## src/rtl/cyber_pkg.sv

```systemverilog
// Shared definitions for the Cyber War computer opponent: legal LFSR widths,
// feedback tap masks and the difficulty-mode encoding.
package cyber_pkg;

  localparam int NUM_LEGAL_W = 3;
  localparam logic [NUM_LEGAL_W-1:0][4:0] LEGAL_W = {5'd16, 5'd10, 5'd8};

  typedef enum logic {
    MODE_FIXED = 1'b0,
    MODE_RAMP  = 1'b1
  } mode_e;

  // Maximal-length Fibonacci tap masks, bit n set means stage n feeds the XOR.
  function automatic logic [15:0] lfsr_taps(input int w);
    case (w)
      8:       return 16'h00B8;  // 7,5,4,3
      10:      return 16'h0240;  // 9,6
      16:      return 16'hD008;  // 15,14,12,3
      default: return 16'h0000;
    endcase
  endfunction

  function automatic bit is_legal_w(input int w);
    bit ok;
    ok = 1'b0;
    for (int i = 0; i < NUM_LEGAL_W; i++)
      if (w == int'(LEGAL_W[i])) ok = 1'b1;
    return ok;
  endfunction

endpackage

```

## src/rtl/cyber_lfsr.sv

```systemverilog
// Fibonacci shift-left LFSR with hold enable. A zero seed is replaced by 1 so
// the register can never start in (or reach) the all-zero lock-up state.
module cyber_lfsr
  import cyber_pkg::*;
#(
  parameter int W    = 10,
  parameter int SEED = 1
) (
  input  logic         clk,
  input  logic         reset,
  input  logic         en,
  output logic [W-1:0] q
);

  if (!is_legal_w(W)) begin : g_bad_w
    $error("cyber_lfsr: W must be 8, 10 or 16");
  end

  localparam logic [15:0]  TAPS16   = lfsr_taps(W);
  localparam logic [W-1:0] TAPS     = TAPS16[W-1:0];
  localparam logic [W-1:0] SEED_W   = W'(SEED);
  localparam logic [W-1:0] SEED_EFF = (SEED_W == '0) ? W'(1) : SEED_W;

  logic [W-1:0] r_q;
  logic [W-1:0] w_q_nxt;

  assign w_q_nxt = {r_q[W-2:0], ^(r_q & TAPS)};

  // Advance once per enabled cycle, freeze otherwise.
  always_ff @(posedge clk or posedge reset) begin
    if (reset)   r_q <= SEED_EFF;
    else if (en) r_q <= w_q_nxt;
  end

  assign q = r_q;

endmodule

```

## src/rtl/cyber_player_gen.sv

```systemverilog
// Computer opponent: compares the LFSR against a (possibly ramping) threshold
// and emits registered one-cycle press pulses, with a post-press cooldown.
module cyber_player_gen
  import cyber_pkg::*;
#(
  parameter int W          = 10,
  parameter int SEED       = 1,
  parameter int COOLDOWN   = 0,
  parameter int BOOST_STEP = 1
) (
  input  logic         clk,
  input  logic         reset,
  input  logic         en,
  input  logic         clear,
  input  logic         mode,
  input  logic [W-1:0] threshold,
  output logic         press,
  output logic [W-1:0] lfsr_q
);

  localparam int           CD_W   = (COOLDOWN < 1) ? 1 : $clog2(COOLDOWN + 1);
  localparam logic [CD_W-1:0] CD_LOAD = CD_W'(COOLDOWN);
  localparam longint       MAXV   = (longint'(1) << W) - 1;
  // Step clamped to the boost range so the W+1-bit adder below cannot wrap.
  localparam logic [W:0]   STEP_W = (BOOST_STEP >= MAXV) ? {1'b0, {W{1'b1}}}
                                                          : (W+1)'(BOOST_STEP);

  logic            r_press;
  logic [CD_W-1:0] r_cd;
  logic [W-1:0]    r_boost;

  logic [W-1:0]    w_lfsr;
  logic [W:0]      w_sum;
  logic [W-1:0]    w_eff;
  logic            w_hit;
  logic            w_press_nxt;
  logic [W:0]      w_bsum;
  logic [W-1:0]    w_boost_inc;

  cyber_lfsr #(.W(W), .SEED(SEED)) u_lfsr (
    .clk   (clk),
    .reset (reset),
    .en    (en),
    .q     (w_lfsr)
  );

  // Ramp mode adds the accumulated boost, saturating instead of wrapping.
  assign w_sum       = {1'b0, threshold} + {1'b0, r_boost};
  assign w_eff       = (mode == MODE_RAMP) ? (w_sum[W] ? {W{1'b1}} : w_sum[W-1:0])
                                           : threshold;
  assign w_hit       = (w_eff > w_lfsr);
  assign w_press_nxt = !clear && en && w_hit && (r_cd == '0);

  assign w_bsum      = {1'b0, r_boost} + STEP_W;
  assign w_boost_inc = w_bsum[W] ? {W{1'b1}} : w_bsum[W-1:0];

  // Press register: one cycle after the LFSR value it was decided on.
  always_ff @(posedge clk or posedge reset) begin
    if (reset) r_press <= 1'b0;
    else       r_press <= w_press_nxt;
  end

  // Cooldown counter: reload on press, count down only while running.
  always_ff @(posedge clk or posedge reset) begin
    if (reset)                   r_cd <= '0;
    else if (clear)              r_cd <= '0;
    else if (w_press_nxt)        r_cd <= CD_LOAD;
    else if (en && r_cd != '0)   r_cd <= r_cd - 1'b1;
  end

  // Boost accumulates per ramp-mode press; kept (but unused) in fixed mode.
  always_ff @(posedge clk or posedge reset) begin
    if (reset)                                   r_boost <= '0;
    else if (clear)                              r_boost <= '0;
    else if (w_press_nxt && mode == MODE_RAMP)   r_boost <= w_boost_inc;
  end

  assign press  = r_press;
  assign lfsr_q = w_lfsr;

endmodule

```

## config.mk

```make
export PLATFORM = ihp-sg13g2
export DESIGN_NAME = cyber_player_gen
export DESIGN_NICKNAME = d
export VERILOG_FILES = /design/src/rtl/cyber_pkg.sv /design/src/rtl/cyber_lfsr.sv /design/src/rtl/cyber_player_gen.sv
export SDC_FILE = /design/constraint.sdc
export NUM_CORES = 1
export LEC_CHECK = 0
export BUFFER_PORTS_ARGS = -buffer_cell sg13g2_buf_2
export CORE_MARGIN = 20
export CORE_UTILIZATION = 50
export DETAILED_ROUTE_END_ITERATION = 8
export GPL_TIMING_DRIVEN = 0
export PLACE_DENSITY = 0.69
export SYNTH_ARGS = -nofsm -noshare
export SYNTH_HDL_FRONTEND = slang
export SYNTH_SLANG_ARGS = --single-unit
```

## constraint.sdc

```tcl
create_clock -name clk -period 8.1 [get_ports clk]
set_clock_uncertainty 0.15 [all_clocks]
set_input_delay 1.62 -clock clk [delete_from_list [all_inputs] [get_ports clk]]
set_output_delay 1.62 -clock clk [all_outputs]
set_load 0.01 [all_outputs]
```

==> run_results.csv, run 1 <==
group,metric,value,unit
outcome,status,"completed",
cts,cts_root_buffer,"buf_4",
floorplanning,die_x,134,µm
worst_setup_path,reg2reg_slack,4.59,ns
cells_and_area,nets,422,
detailed_routing,drt_wl_total,9700,µm
floorplanning,core,8490,µm²
global_routing,antenna_found_initial,0,
timing,slew_headroom,85.8,%
detailed_routing,first_iter_violations,150,
worst_hold_path,hold_path.class,"flop to flop",
cts,cts_tree,"built",
worst_hold_path,min_to,"r_cd",
global_routing,grt-ovfl-total,0,
timing,timing_hold_violations_final,0,
worst_setup_path,worstPathArrival,4.53,ns
cts,postCtsSetupRepairBufs,0,
floorplanning,die-area,17900,µm²
logic_synthesis,synth_warnings,1,
logic_synthesis,synth_top_area_cell,"dfrbpq_1",
cts,post_cts_resized,0,
worst_setup_path,endpoint_kind,"flop",
logic_synthesis,synth_most_common_cell,"o21ai_1",
logic_synthesis,synthesis.nets,373,
floorplanning,ios,26,
cells_and_area,syn_to_final_growth,9.65,%
placed_design,dp_hpwl,7810,µm
detailed_routing,wl_per_cell,23.8,µm
worst_hold_path,hold_path_depth,2,
logic_synthesis,syn_area,4400,µm²
logic_synthesis,synth_flop_cell,"dfrbpq_1",
cts,cts_buffers,5,
worst_setup_path,critPathLaunchType,"input port",
worst_setup_path,cpPeakStageDelay,0.32,ns
detailed_routing,remaining_drc_errors,0,
worst_setup_path,crit_path_cell_trace,"buf_2, a21o_1, a21oi_2, o21ai_1, a221oi_1, buf_2, buf_1, o21ai_1, nor2_2, a221oi_1, nor3_1, o21ai_1, a21o_1, a221oi_1, buf_4, buf_1, nand2b_2, mux2_1",
cts,clock_sinks,22,
worst_setup_path,r2r-end,"r_boost[1]",
worst_setup_path,critical-path-top-delay-family,"compound AO/OA/AOI/OAI gates",
cells_and_area,drive_gt1_share,10.3,%
logic_synthesis,synth_top_cell_area_share,24.5,%
detailed_routing,drt_first_pass_iters,4,
worst_setup_path,path_buf_inv,5,
timing,fin_hold_ws,0.128,ns
timing,min_period,4.61,ns
global_routing,grt_pass1_vias,2534,
logic_synthesis,synth.avg_cell_area,12.3,µm²
cts,htree_num_levels,2,
power_and_ir_drop,pwr_density_cell,75.7,nW/µm²
timing,finalSetupViolCount,0,
logic_synthesis,ys_ff_latch,22,
worst_setup_path,slowest_stage,"a221oi_1",
worst_setup_path,worstReg2RegStart,"r_boost[0]",
placed_design,place_congestion,0.478,
timing,max_freq,217,MHz
timing,tightest_slew,0.356,ns
placed_design,portBuffers,20,
power_and_ir_drop,p_leak,245,nW
worst_setup_path,worstSetupPathType,"input port to flop",
detailed_routing,antenna_left,0,
floorplanning,start_util,51.8,%
global_routing,grt_use_total,7.44,%
logic_synthesis,ys_seq_area_share,24.5,%
timing,period_share,56.9,%
logic_synthesis,synth_area_leaders,"dfrbpq_1 (25%), o21ai_1 (6.8%), mux2_1 (5.8%), nand2_1 (5.3%), a221oi_1 (4.3%)",
cells_and_area,diodes,0,
worst_setup_path,cp_max_fo,8,
cts,insertion_delay,0.20,ns
floorplanning,die_h,134,µm
worst_hold_path,hp-start,"r_cd",
logic_synthesis,synth_common_cells,"o21ai_1 (33), nand2_1 (32), inv_1 (26), nor2_1 (26), buf_1 (23)",
timing,rsz0062_at_grt,"no",
timing,setup_tns,0,ns
cts,holdBufCountCts,0,
timing,drv_slew,0,
logic_synthesis,synth.distinct_cells,35,
floorplanning,n_tap_cell,0,
logic_synthesis,syn_inst,358,
power_and_ir_drop,ir_worst_vdd,0.000940,V
timing,drv_fanout,0,
global_routing,grt_pass1_wl,15300,µm
global_routing,grt_max_degree,9,
detailed_routing,viasPerCell,6.36,
detailed_routing,num_vias,2589,
cts,clk_pin_slew,0.05,ns
cts,cts_buffer_depth,2,
worst_setup_path,r2r_cells,19,
worst_setup_path,cp.required,8.03,ns
flow_run,cap_viol_max_count,0,
floorplanning,row_count,24,
[worst max-delay path by stage]
stage	startpoint	end	slack (ns)	cells after the start
6_report	threshold[0]	r_boost[1]	3.49	18
5_1_grt	threshold[2]	r_boost[1]	3.28	19
4_1_cts	threshold[0]	r_boost[1]	3.52	18
3_5_place_dp	threshold[0]	r_boost[1]	3.33	18
3_3_place_gp	threshold[0]	r_boost[6]	3.61	15
2_1_floorplan	threshold[3]	r_boost[1]	4.17	15
[stage by stage]
step | area (µm²) | utilization (%) | total power [W] | instances | setup slack [ns]
final | 4820 | 56.8 | 0.000365 | 407 | 3.49
after global routing | 4820 | 56.8 | 0.000385 | 407 | 3.28
after CTS | 4820 | 56.8 | 0.000367 | 407 | 3.52
after detailed placement | 4740 | 55.8 | 0.000317 | 400 | 3.33
after global placement | 4580 | 53.9 | 0.000312 | 378 | 3.61
after floorplan | 4400 | - | 0.000276 | 358 | 4.17
[worst reg2reg max path, stage by stage, from the launching register on]
cell      delay [ns]
dfrbpq_1        0.19
buf_8           0.08
buf_1           0.14
a21o_1          0.16
a21oi_2         0.11
o21ai_1         0.12
a221oi_1        0.23
buf_2           0.14
buf_1           0.17
o21ai_1         0.24
nor2_2          0.21
a221oi_1        0.12
nor3_1          0.13
o21ai_1         0.07
a21o_1          0.14
a221oi_1        0.32
buf_4           0.20
buf_1           0.15
nand2b_2        0.14
mux2_1          0.16
[layout make-up]
cell class / instances / area, µm²
repair buffers: 42 / 341
fillers: 509 / 3670
plain buffers: 30 / 256
inverters: 26 / 142
clock inverters: 2 / 10.9
clock buffers: 5 / 72.6
flip-flops and latches: 22 / 1080
multi-input cells: 280 / 2920
[logic make-up (layout without fill, tap and decap cells)]
family,count (synthesis),count (layout),share of synthesized area (%)
buf+inv,56,105,9.04
xor+xnor,16,16,5.28
flops,22,22,24.5
simple gates,163,163,34.3
mux,14,14,5.78
compound gates,87,87,21.1
[cells in the final DEF (no fill, tap or decap), drive strengths merged, types with 8 or more instances in the layout]
| cell | Yosys | layout |
|---|---|---|
| a221oi | 13 | 13 |
| and2 | 14 | 14 |
| or2 | 8 | 8 |
| xnor2 | 13 | 13 |
| nor2b | 9 | 9 |
| nand3 | 16 | 16 |
| nand4 | 9 | 9 |
| inv | 26 | 28 |
| nor3 | 19 | 19 |
| a22oi | 10 | 10 |
| o21ai | 33 | 33 |
| a21o | 12 | 12 |
| mux2 | 14 | 14 |
| nor2 | 28 | 28 |
| nand2 | 33 | 33 |
| buf | 30 | 77 |
| dfrbpq | 22 | 22 |
| a21oi | 19 | 19 |
[sequential cells by signal (all words and copies together), names as in the netlist]
name / count
u_lfsr.q: 10
r_boost: 10
press: 1
r_cd: 1
[layer usage]
metal	vias to the layer above	wire, µm	track usage [%]
Metal1	1368	-	-
Metal2	1142	5010	18.8
Metal3	79	4310	11.9
Metal4	0	381	0
Metal5	-	0	0
[report_power, final]
group	total (W)	internal (W)	switching [W]
sequential	0.000190	0.000174	0.0000152
combinational	0.000125	0.0000609	0.0000643
clock	0.0000500	0.0000235	0.0000263
total	0.000365	0.000259	0.000106
(Power assumes the default switching activity.)
==> run 2, diff against run 1 <==
Settings changed: ABC_AREA from default to 1, PLACE_DENSITY 0.69 to 0.71.
Clock period 8.1 ns to 4.6 ns, I/O delays scaled along.
==> run 2 against run 1 <==
Compared with the run above: total power up 31%; critical path depth up 8; critical endpoint is now r_boost[7]; design area down 23%; worst setup slack worse by 2.1 ns; synthesized cell count down 18%; highest routed layer unchanged; non-clock buffer count down 23; wire length down 38%.
==> run_results.csv, run 2 <==
group,metric,value,unit
detailed_routing,viasPerCell,5.41,
timing,timing_hold_violations_final,0,
floorplanning,n_tap_cell,0,
cts,cts_root_buffer,"buf_4",
worst_hold_path,hp-start,"r_cd",
detailed_routing,first_iter_violations,76,
detailed_routing,metal2Wirelength,3340,µm
power_and_ir_drop,swShare,23.2,%
floorplanning,start_util,54.3,%
timing,min_period,3.17,ns
logic_synthesis,synth_warnings,1,
global_routing,grt_pass1_wl,9730,µm
worst_setup_path,cp.required,4.53,ns
logic_synthesis,synth.avg_cell_area,11.5,µm²
floorplanning,ios,26,
power_and_ir_drop,pwr_density_cell,129,nW/µm²
power_and_ir_drop,pwr-share-clk,17.7,%
cts,holdBufCountCts,0,
worst_setup_path,worstSetupPathType,"input port to flop",
detailed_routing,drt_wl_total,5980,µm
detailed_routing,route.metal4.wl,142,µm
cts,post_cts_resized,0,
cts,cts_buffers,5,
floorplanning,die-area,14800,µm²
worst_hold_path,hold_path_depth,2,
detailed_routing,drt_first_pass_iters,5,
cells_and_area,multi_input_area,1950,µm²
placed_design,dp_hpwl,4960,µm
logic_synthesis,synth_top_cell_area_share,32.2,%
cells_and_area,layout_common_cells,"nand2_1 (75), inv_1 (38), nand3_1 (32)",
cells_and_area,seq_area,1080,µm²
cts,clk_pin_slew,0.05,ns
logic_synthesis,synth_flop_cell,"dfrbpq_1",
floorplanning,row_count,20,
cells_and_area,drive_gt1_share,16.5,%
power_and_ir_drop,ir_worst_vdd,0.00126,V
timing,layout_setup_ws,1.43,ns
logic_synthesis,synth_common_cells,"nand2_1 (75), inv_1 (36), nand3_1 (32)",
worst_setup_path,slowest_stage,"buf_1",
cells_and_area,layout_commonest_cell,"nand2_1",
flow_run,cap_viol_max_count,0,
worst_setup_path,worstReg2RegStart,"r_boost[0]",
cts,postCtsSetupRepairBufs,0,
worst_setup_path,critPathLaunchType,"input port",
worst_setup_path,r2r-end,"r_boost[7]",
logic_synthesis,syn_area,3350,µm²
cts,clock_sinks,22,
logic_synthesis,synth.distinct_cells,26,
logic_synthesis,synth_top_area_cell,"dfrbpq_1",
cells_and_area,nets,348,
worst_setup_path,worstPathArrival,3.09,ns
global_routing,grt-ovfl-total,0,
worst_setup_path,cp_max_fo,8,
detailed_routing,wl_per_cell,18.0,µm
global_routing,grt_use_total,5.82,%
logic_synthesis,synth_area_leaders,"dfrbpq_1 (32%), nand2_1 (16%), nand3_1 (8.7%), inv_1 (5.9%), nor2_1 (5.6%)",
timing,finalSetupViolCount,0,
placed_design,dp_slack,1.21,ns
timing,drv_fanout,0,
global_routing,grt_pass1_vias,1758,
cells_and_area,nFillCells,377,
timing,rsz0062_at_grt,"no",
worst_setup_path,r2r_cells,25,
logic_synthesis,syn_inst,292,
detailed_routing,num_vias,1801,
logic_synthesis,ys_ff_latch,22,
global_routing,grt_max_degree,9,
power_and_ir_drop,p_leak,165,nW
logic_synthesis,ys_seq_area_share,32.2,%
cts,insertion_delay,0.19,ns
worst_hold_path,hold_path.class,"flop to flop",
outcome,status,"completed",
cells_and_area,diodes,0,
timing,max_freq,316,MHz
worst_setup_path,cpMostUsedCell,"nand2_2",
timing,slew_headroom,90.5,%
placed_design,portBuffers,25,
logic_synthesis,synth_most_common_cell,"nand2_1",
floorplanning,core,6170,µm²
cts,htree_num_levels,2,
placed_design,place_congestion,0.473,
detailed_routing,metal3_length,2500,µm
floorplanning,die_h,122,µm
floorplanning,die_x,122,µm
worst_setup_path,cpPeakStageDelay,0.16,ns
power_and_ir_drop,power_switching,0.000111,W
cts,cts_buffer_depth,2,
power_and_ir_drop,power_frac_seq,60.7,%
worst_setup_path,reg2reg_slack,1.97,ns
timing,drv_slew,0,
cells_and_area,syn_to_final_growth,11.2,%
worst_setup_path,endpoint_kind,"flop",
detailed_routing,remaining_drc_errors,0,
power_and_ir_drop,p_int,0.000368,W
global_routing,antenna_found_initial,0,
worst_hold_path,min_to,"r_cd",
cts,cts_tree,"built",
logic_synthesis,synthesis.nets,307,
timing,tightest_slew,0.237,ns
detailed_routing,antenna_left,0,
timing,period_share,68.8,%
power_and_ir_drop,combPwrFrac,21.5,%
timing,setup_tns,0,ns
[run 2: metal layers]
| layer | up-vias | share of wire (%) | global-route usage (%) |
|---|---|---|---|
| Metal1 | 1003 | - | - |
| Metal3 | 31 | 42 | 8.99 |
| Metal2 | 767 | 56 | 15.0 |
| Metal4 | 0 | 2.4 | 0 |
| Metal5 | - | 0 | 0 |
[run 2: metrics by stage]
stage	total power (W)	cells	hold slack, ns	util (%)	area [µm²]
6_report	0.000480	333	0.132	60.4	3720
5_1_grt	0.000504	333	0.154	60.4	3720
4_1_cts	0.000485	333	0.132	60.4	3720
3_5_place_dp	0.000399	326	0.118	59.0	3640
3_3_place_gp	0.000395	317	0.117	57.9	3570
2_1_floorplan	0.000364	292	0.101	-	3350
[run 2: layout make-up]
type                    count  area share [%]
plain buffers              15            3.27
clock buffers               5            1.95
clock inverters             2           0.292
inverters                  37            5.46
repair buffers             34            7.85
flip-flops and latches     22            28.9
multi-input cells         218            52.2
[run 2: worst max path at each step]
stage	depth (start not counted)	from	end	slack (ns)
after floorplan	27	threshold[0]	r_boost[4]	1.74
after global placement	27	threshold[0]	r_boost[9]	1.41
after detailed placement	26	threshold[0]	r_boost[7]	1.21
after CTS	26	threshold[0]	r_boost[7]	1.43
after global routing	28	threshold[0]	r_boost[5]	1.12
final	26	threshold[0]	r_boost[7]	1.43
[run 2: power groups by stage]
stage / clock [W] / combinational [W] / sequential (W)
final: 0.0000850 / 0.000103 / 0.000291
after global routing: 0.0000936 / 0.000117 / 0.000293
after CTS: 0.0000887 / 0.000105 / 0.000292
after detailed placement: 0 / 0.000104 / 0.000295
after global placement: 0 / 0.000100 / 0.000295
after floorplan: 0 / 0.0000719 / 0.000292
[run 2: critical path, delay by kind of cell]
kind	cells	cell delay (ns)
buffers and inverters	3	0.36
AOI/OAI and AO/OA	3	0.40
and+or+nand+nor	20	1.39
[run 2: cell families after synthesis]
kind of cell              Yosys count  synth area share (%)
DFF                                22                  32.2
buffers and inverters              52                  9.70
muxes                               1                 0.542
xor gates and xnor gates           14                  6.07
and+or+nand+nor                   168                  41.5
AOI/OAI and AO/OA                  35                  10.0
==> run 3, diff against run 2 <==
Settings changed: ABC_AREA 1 to 0, PLACE_DENSITY 0.71 to 0.72.
Clock period 4.6 ns to 2.55 ns, I/O delays scaled along.
==> run 3 against run 2 <==
Compared with the run above: the run now ends with negative setup slack unresolved; critical endpoint is now r_boost[4]; worst setup slack lost 1.9 ns; sequential share of layout area shrank 9.0 points; critical path depth shrank 7; largest cell class unchanged; utilization grew 3.3 points; register-to-register slack got worse by 2.4 ns; first-iteration DRC count grew to 3.1 times the previous value; via count increased by 63%; clock power increased by 89%.
==> run_results.csv, run 3 (synthesized netlist as in run 1, its figures left out) <==
group,metric,value,unit
outcome,status,"complete, but fails checks",
outcome,violations,"negative setup slack",
detailed_routing,antenna_left,0,
worst_hold_path,hold_path.class,"flop to flop",
floorplanning,n_tap_cell,0,
placed_design,dp_slack,-1.14,ns
cells_and_area,layout_commonest_cell,"buf_1",
cells_and_area,seq_area,1080,µm²
timing,drv_slew,0,
cts,clock_sinks,22,
cts,cts_tree,"built",
global_routing,grt_max_degree,9,
timing,max_freq,329,MHz
floorplanning,die-area,17900,µm²
cells_and_area,nets,464,
cts,insertion_delay,0.20,ns
worst_setup_path,cp.required,2.45,ns
worst_setup_path,endpoint_kind,"flop",
detailed_routing,drt_wl_total,10600,µm
cells_and_area,drive_gt1_share,14.3,%
detailed_routing,metal2Wirelength,5340,µm
detailed_routing,remaining_drc_errors,0,
timing,layout_setup_ws,-0.492,ns
power_and_ir_drop,pwr_density_cell,227,nW/µm²
worst_setup_path,cpPeakStageDelay,0.24,ns
detailed_routing,wl_per_cell,23.6,µm
timing,finalSetupViolCount,11,
worst_setup_path,critPathLaunchType,"input port",
floorplanning,start_util,51.8,%
cts,cts_root_buffer,"buf_4",
detailed_routing,metal3_length,4460,µm
global_routing,grt-ovfl-total,0,
cts,htree_num_levels,2,
timing,timing_hold_violations_final,0,
worst_setup_path,cpMostUsedCell,"a221oi_1",
power_and_ir_drop,p_leak,223,nW
worst_setup_path,worstSetupPathType,"input port to flop",
floorplanning,die_x,134,µm
worst_setup_path,worstPathArrival,2.95,ns
timing,slew_headroom,89.9,%
worst_setup_path,crit_path_cell_trace,"buf_16, a21o_1, a21oi_2, buf_1, o21ai_1, a221oi_1, buf_2, buf_8, nand2_2, a221oi_1, mux2_1, nor4_2, nand4_1, nor3_1, a221oi_1, buf_4, buf_8, nand3b_1, a221oi_1",
global_routing,grt_pass1_wl,16700,µm
power_and_ir_drop,totalPowerFinal,0.00123,W
cells_and_area,multi_input_area,2980,µm²
placed_design,place_congestion,0.479,
placed_design,portBuffers,20,
detailed_routing,route.metal4.wl,785,µm
timing,period_share,119,%
floorplanning,core,8490,µm²
timing,rsz0062_at_grt,"yes",
detailed_routing,drt_first_pass_iters,5,
cts,clk_pin_slew,0.05,ns
global_routing,grt_pass1_vias,2747,
cells_and_area,syn_to_final_growth,22.9,%
detailed_routing,viasPerCell,6.54,
power_and_ir_drop,ir_worst_vdd,0.00268,V
cells_and_area,nFillCells,447,
global_routing,antenna_found_initial,0,
detailed_routing,first_iter_violations,233,
floorplanning,die_h,134,µm
timing,drv_fanout,0,
worst_setup_path,cp_max_fo,7,
cts,holdBufCountCts,0,
worst_setup_path,slowest_stage,"a221oi_1",
cells_and_area,layout_common_cells,"buf_1 (75), o21ai_1 (33), nand2_1 (31)",
global_routing,grt_use_total,8.20,%
floorplanning,ios,26,
cts,cts_buffers,5,
flow_run,cap_viol_max_count,0,
timing,min_period,3.04,ns
detailed_routing,num_vias,2935,
placed_design,dp_hpwl,7770,µm
floorplanning,row_count,24,
cts,cts_buffer_depth,2,
cells_and_area,diodes,0,
timing,tightest_slew,0.254,ns
-- run 3: critical path: cells and delay by family --
kind	cells	cell delay, ns
AND/OR/NAND/NOR	5	0.60
buffers and inverters	6	0.58
AO/OA/AOI/OAI	7	1.03
multiplexers	1	0.24
-- run 3: metal layers --
metal / vias up / share of wire (%) / global-route usage, %
Metal3: 129 / 42 / 12.1
Metal4: 2 / 7.4 / 0.589
Metal5: - / 0.0094 / 0
Metal2: 1345 / 50 / 21.4
Metal1: 1459 / - / -
-- run 3: path summary, 6_finish.rpt --
check / from / to / slack [ns] / cells after the start
worst min-delay path: r_cd / r_cd / 0.13 / 2
min in group asynchronous: reset / u_lfsr.q[9] / 0.53 / 3
worst max register to register: r_boost[0] / r_boost[4] / -0.45 / 20
max in group asynchronous: reset / r_boost[3] / 1.42 / 4
worst min register to register: r_cd / r_cd / 0.13 / 2
worst max-delay path: threshold[0] / r_boost[4] / -0.49 / 19
-- run 3: cell type report --
| type | instances | share of cell area, % |
|---|---|---|
| plain buffers | 30 | 6.08 |
| clock buffers | 5 | 1.34 |
| clock inverters | 2 | 0.201 |
| inverters | 26 | 2.62 |
| multi-input cells | 280 | 55.2 |
| flip-flops and latches | 22 | 20.0 |
| repair buffers | 84 | 14.5 |
-- run 3: what timing repair did --
| item | in CTS | in global routing |
|---|---|---|
| setup endpoints to repair | 11 | 11 |
| resized for setup | 20 | 7 |
| setup buffers | 29 | 16 |
| pin swaps | 25 | 21 |
-- run 3: through the flow --
step	instances	setup TNS (ns)	util, %	area (µm²)	hold WS [ns]
after floorplan	358	-2.06	-	4480	0.0985
after global placement	378	-7.85	54.9	4660	0.109
after detailed placement	400	-10.86	56.8	4820	0.112
after CTS	435	-3.79	62.1	5280	0.125
after global routing	449	-6.08	63.6	5400	0.147
final	449	-4.87	63.6	5400	0.129
-- run 3: power by group --
part	switching (W)	total, W	internal (W)
clock	0.0000861	0.000161	0.0000748
combinational	0.000225	0.000459	0.000234
sequential	0.0000511	0.000606	0.000554
total	0.000362	0.00123	0.000863
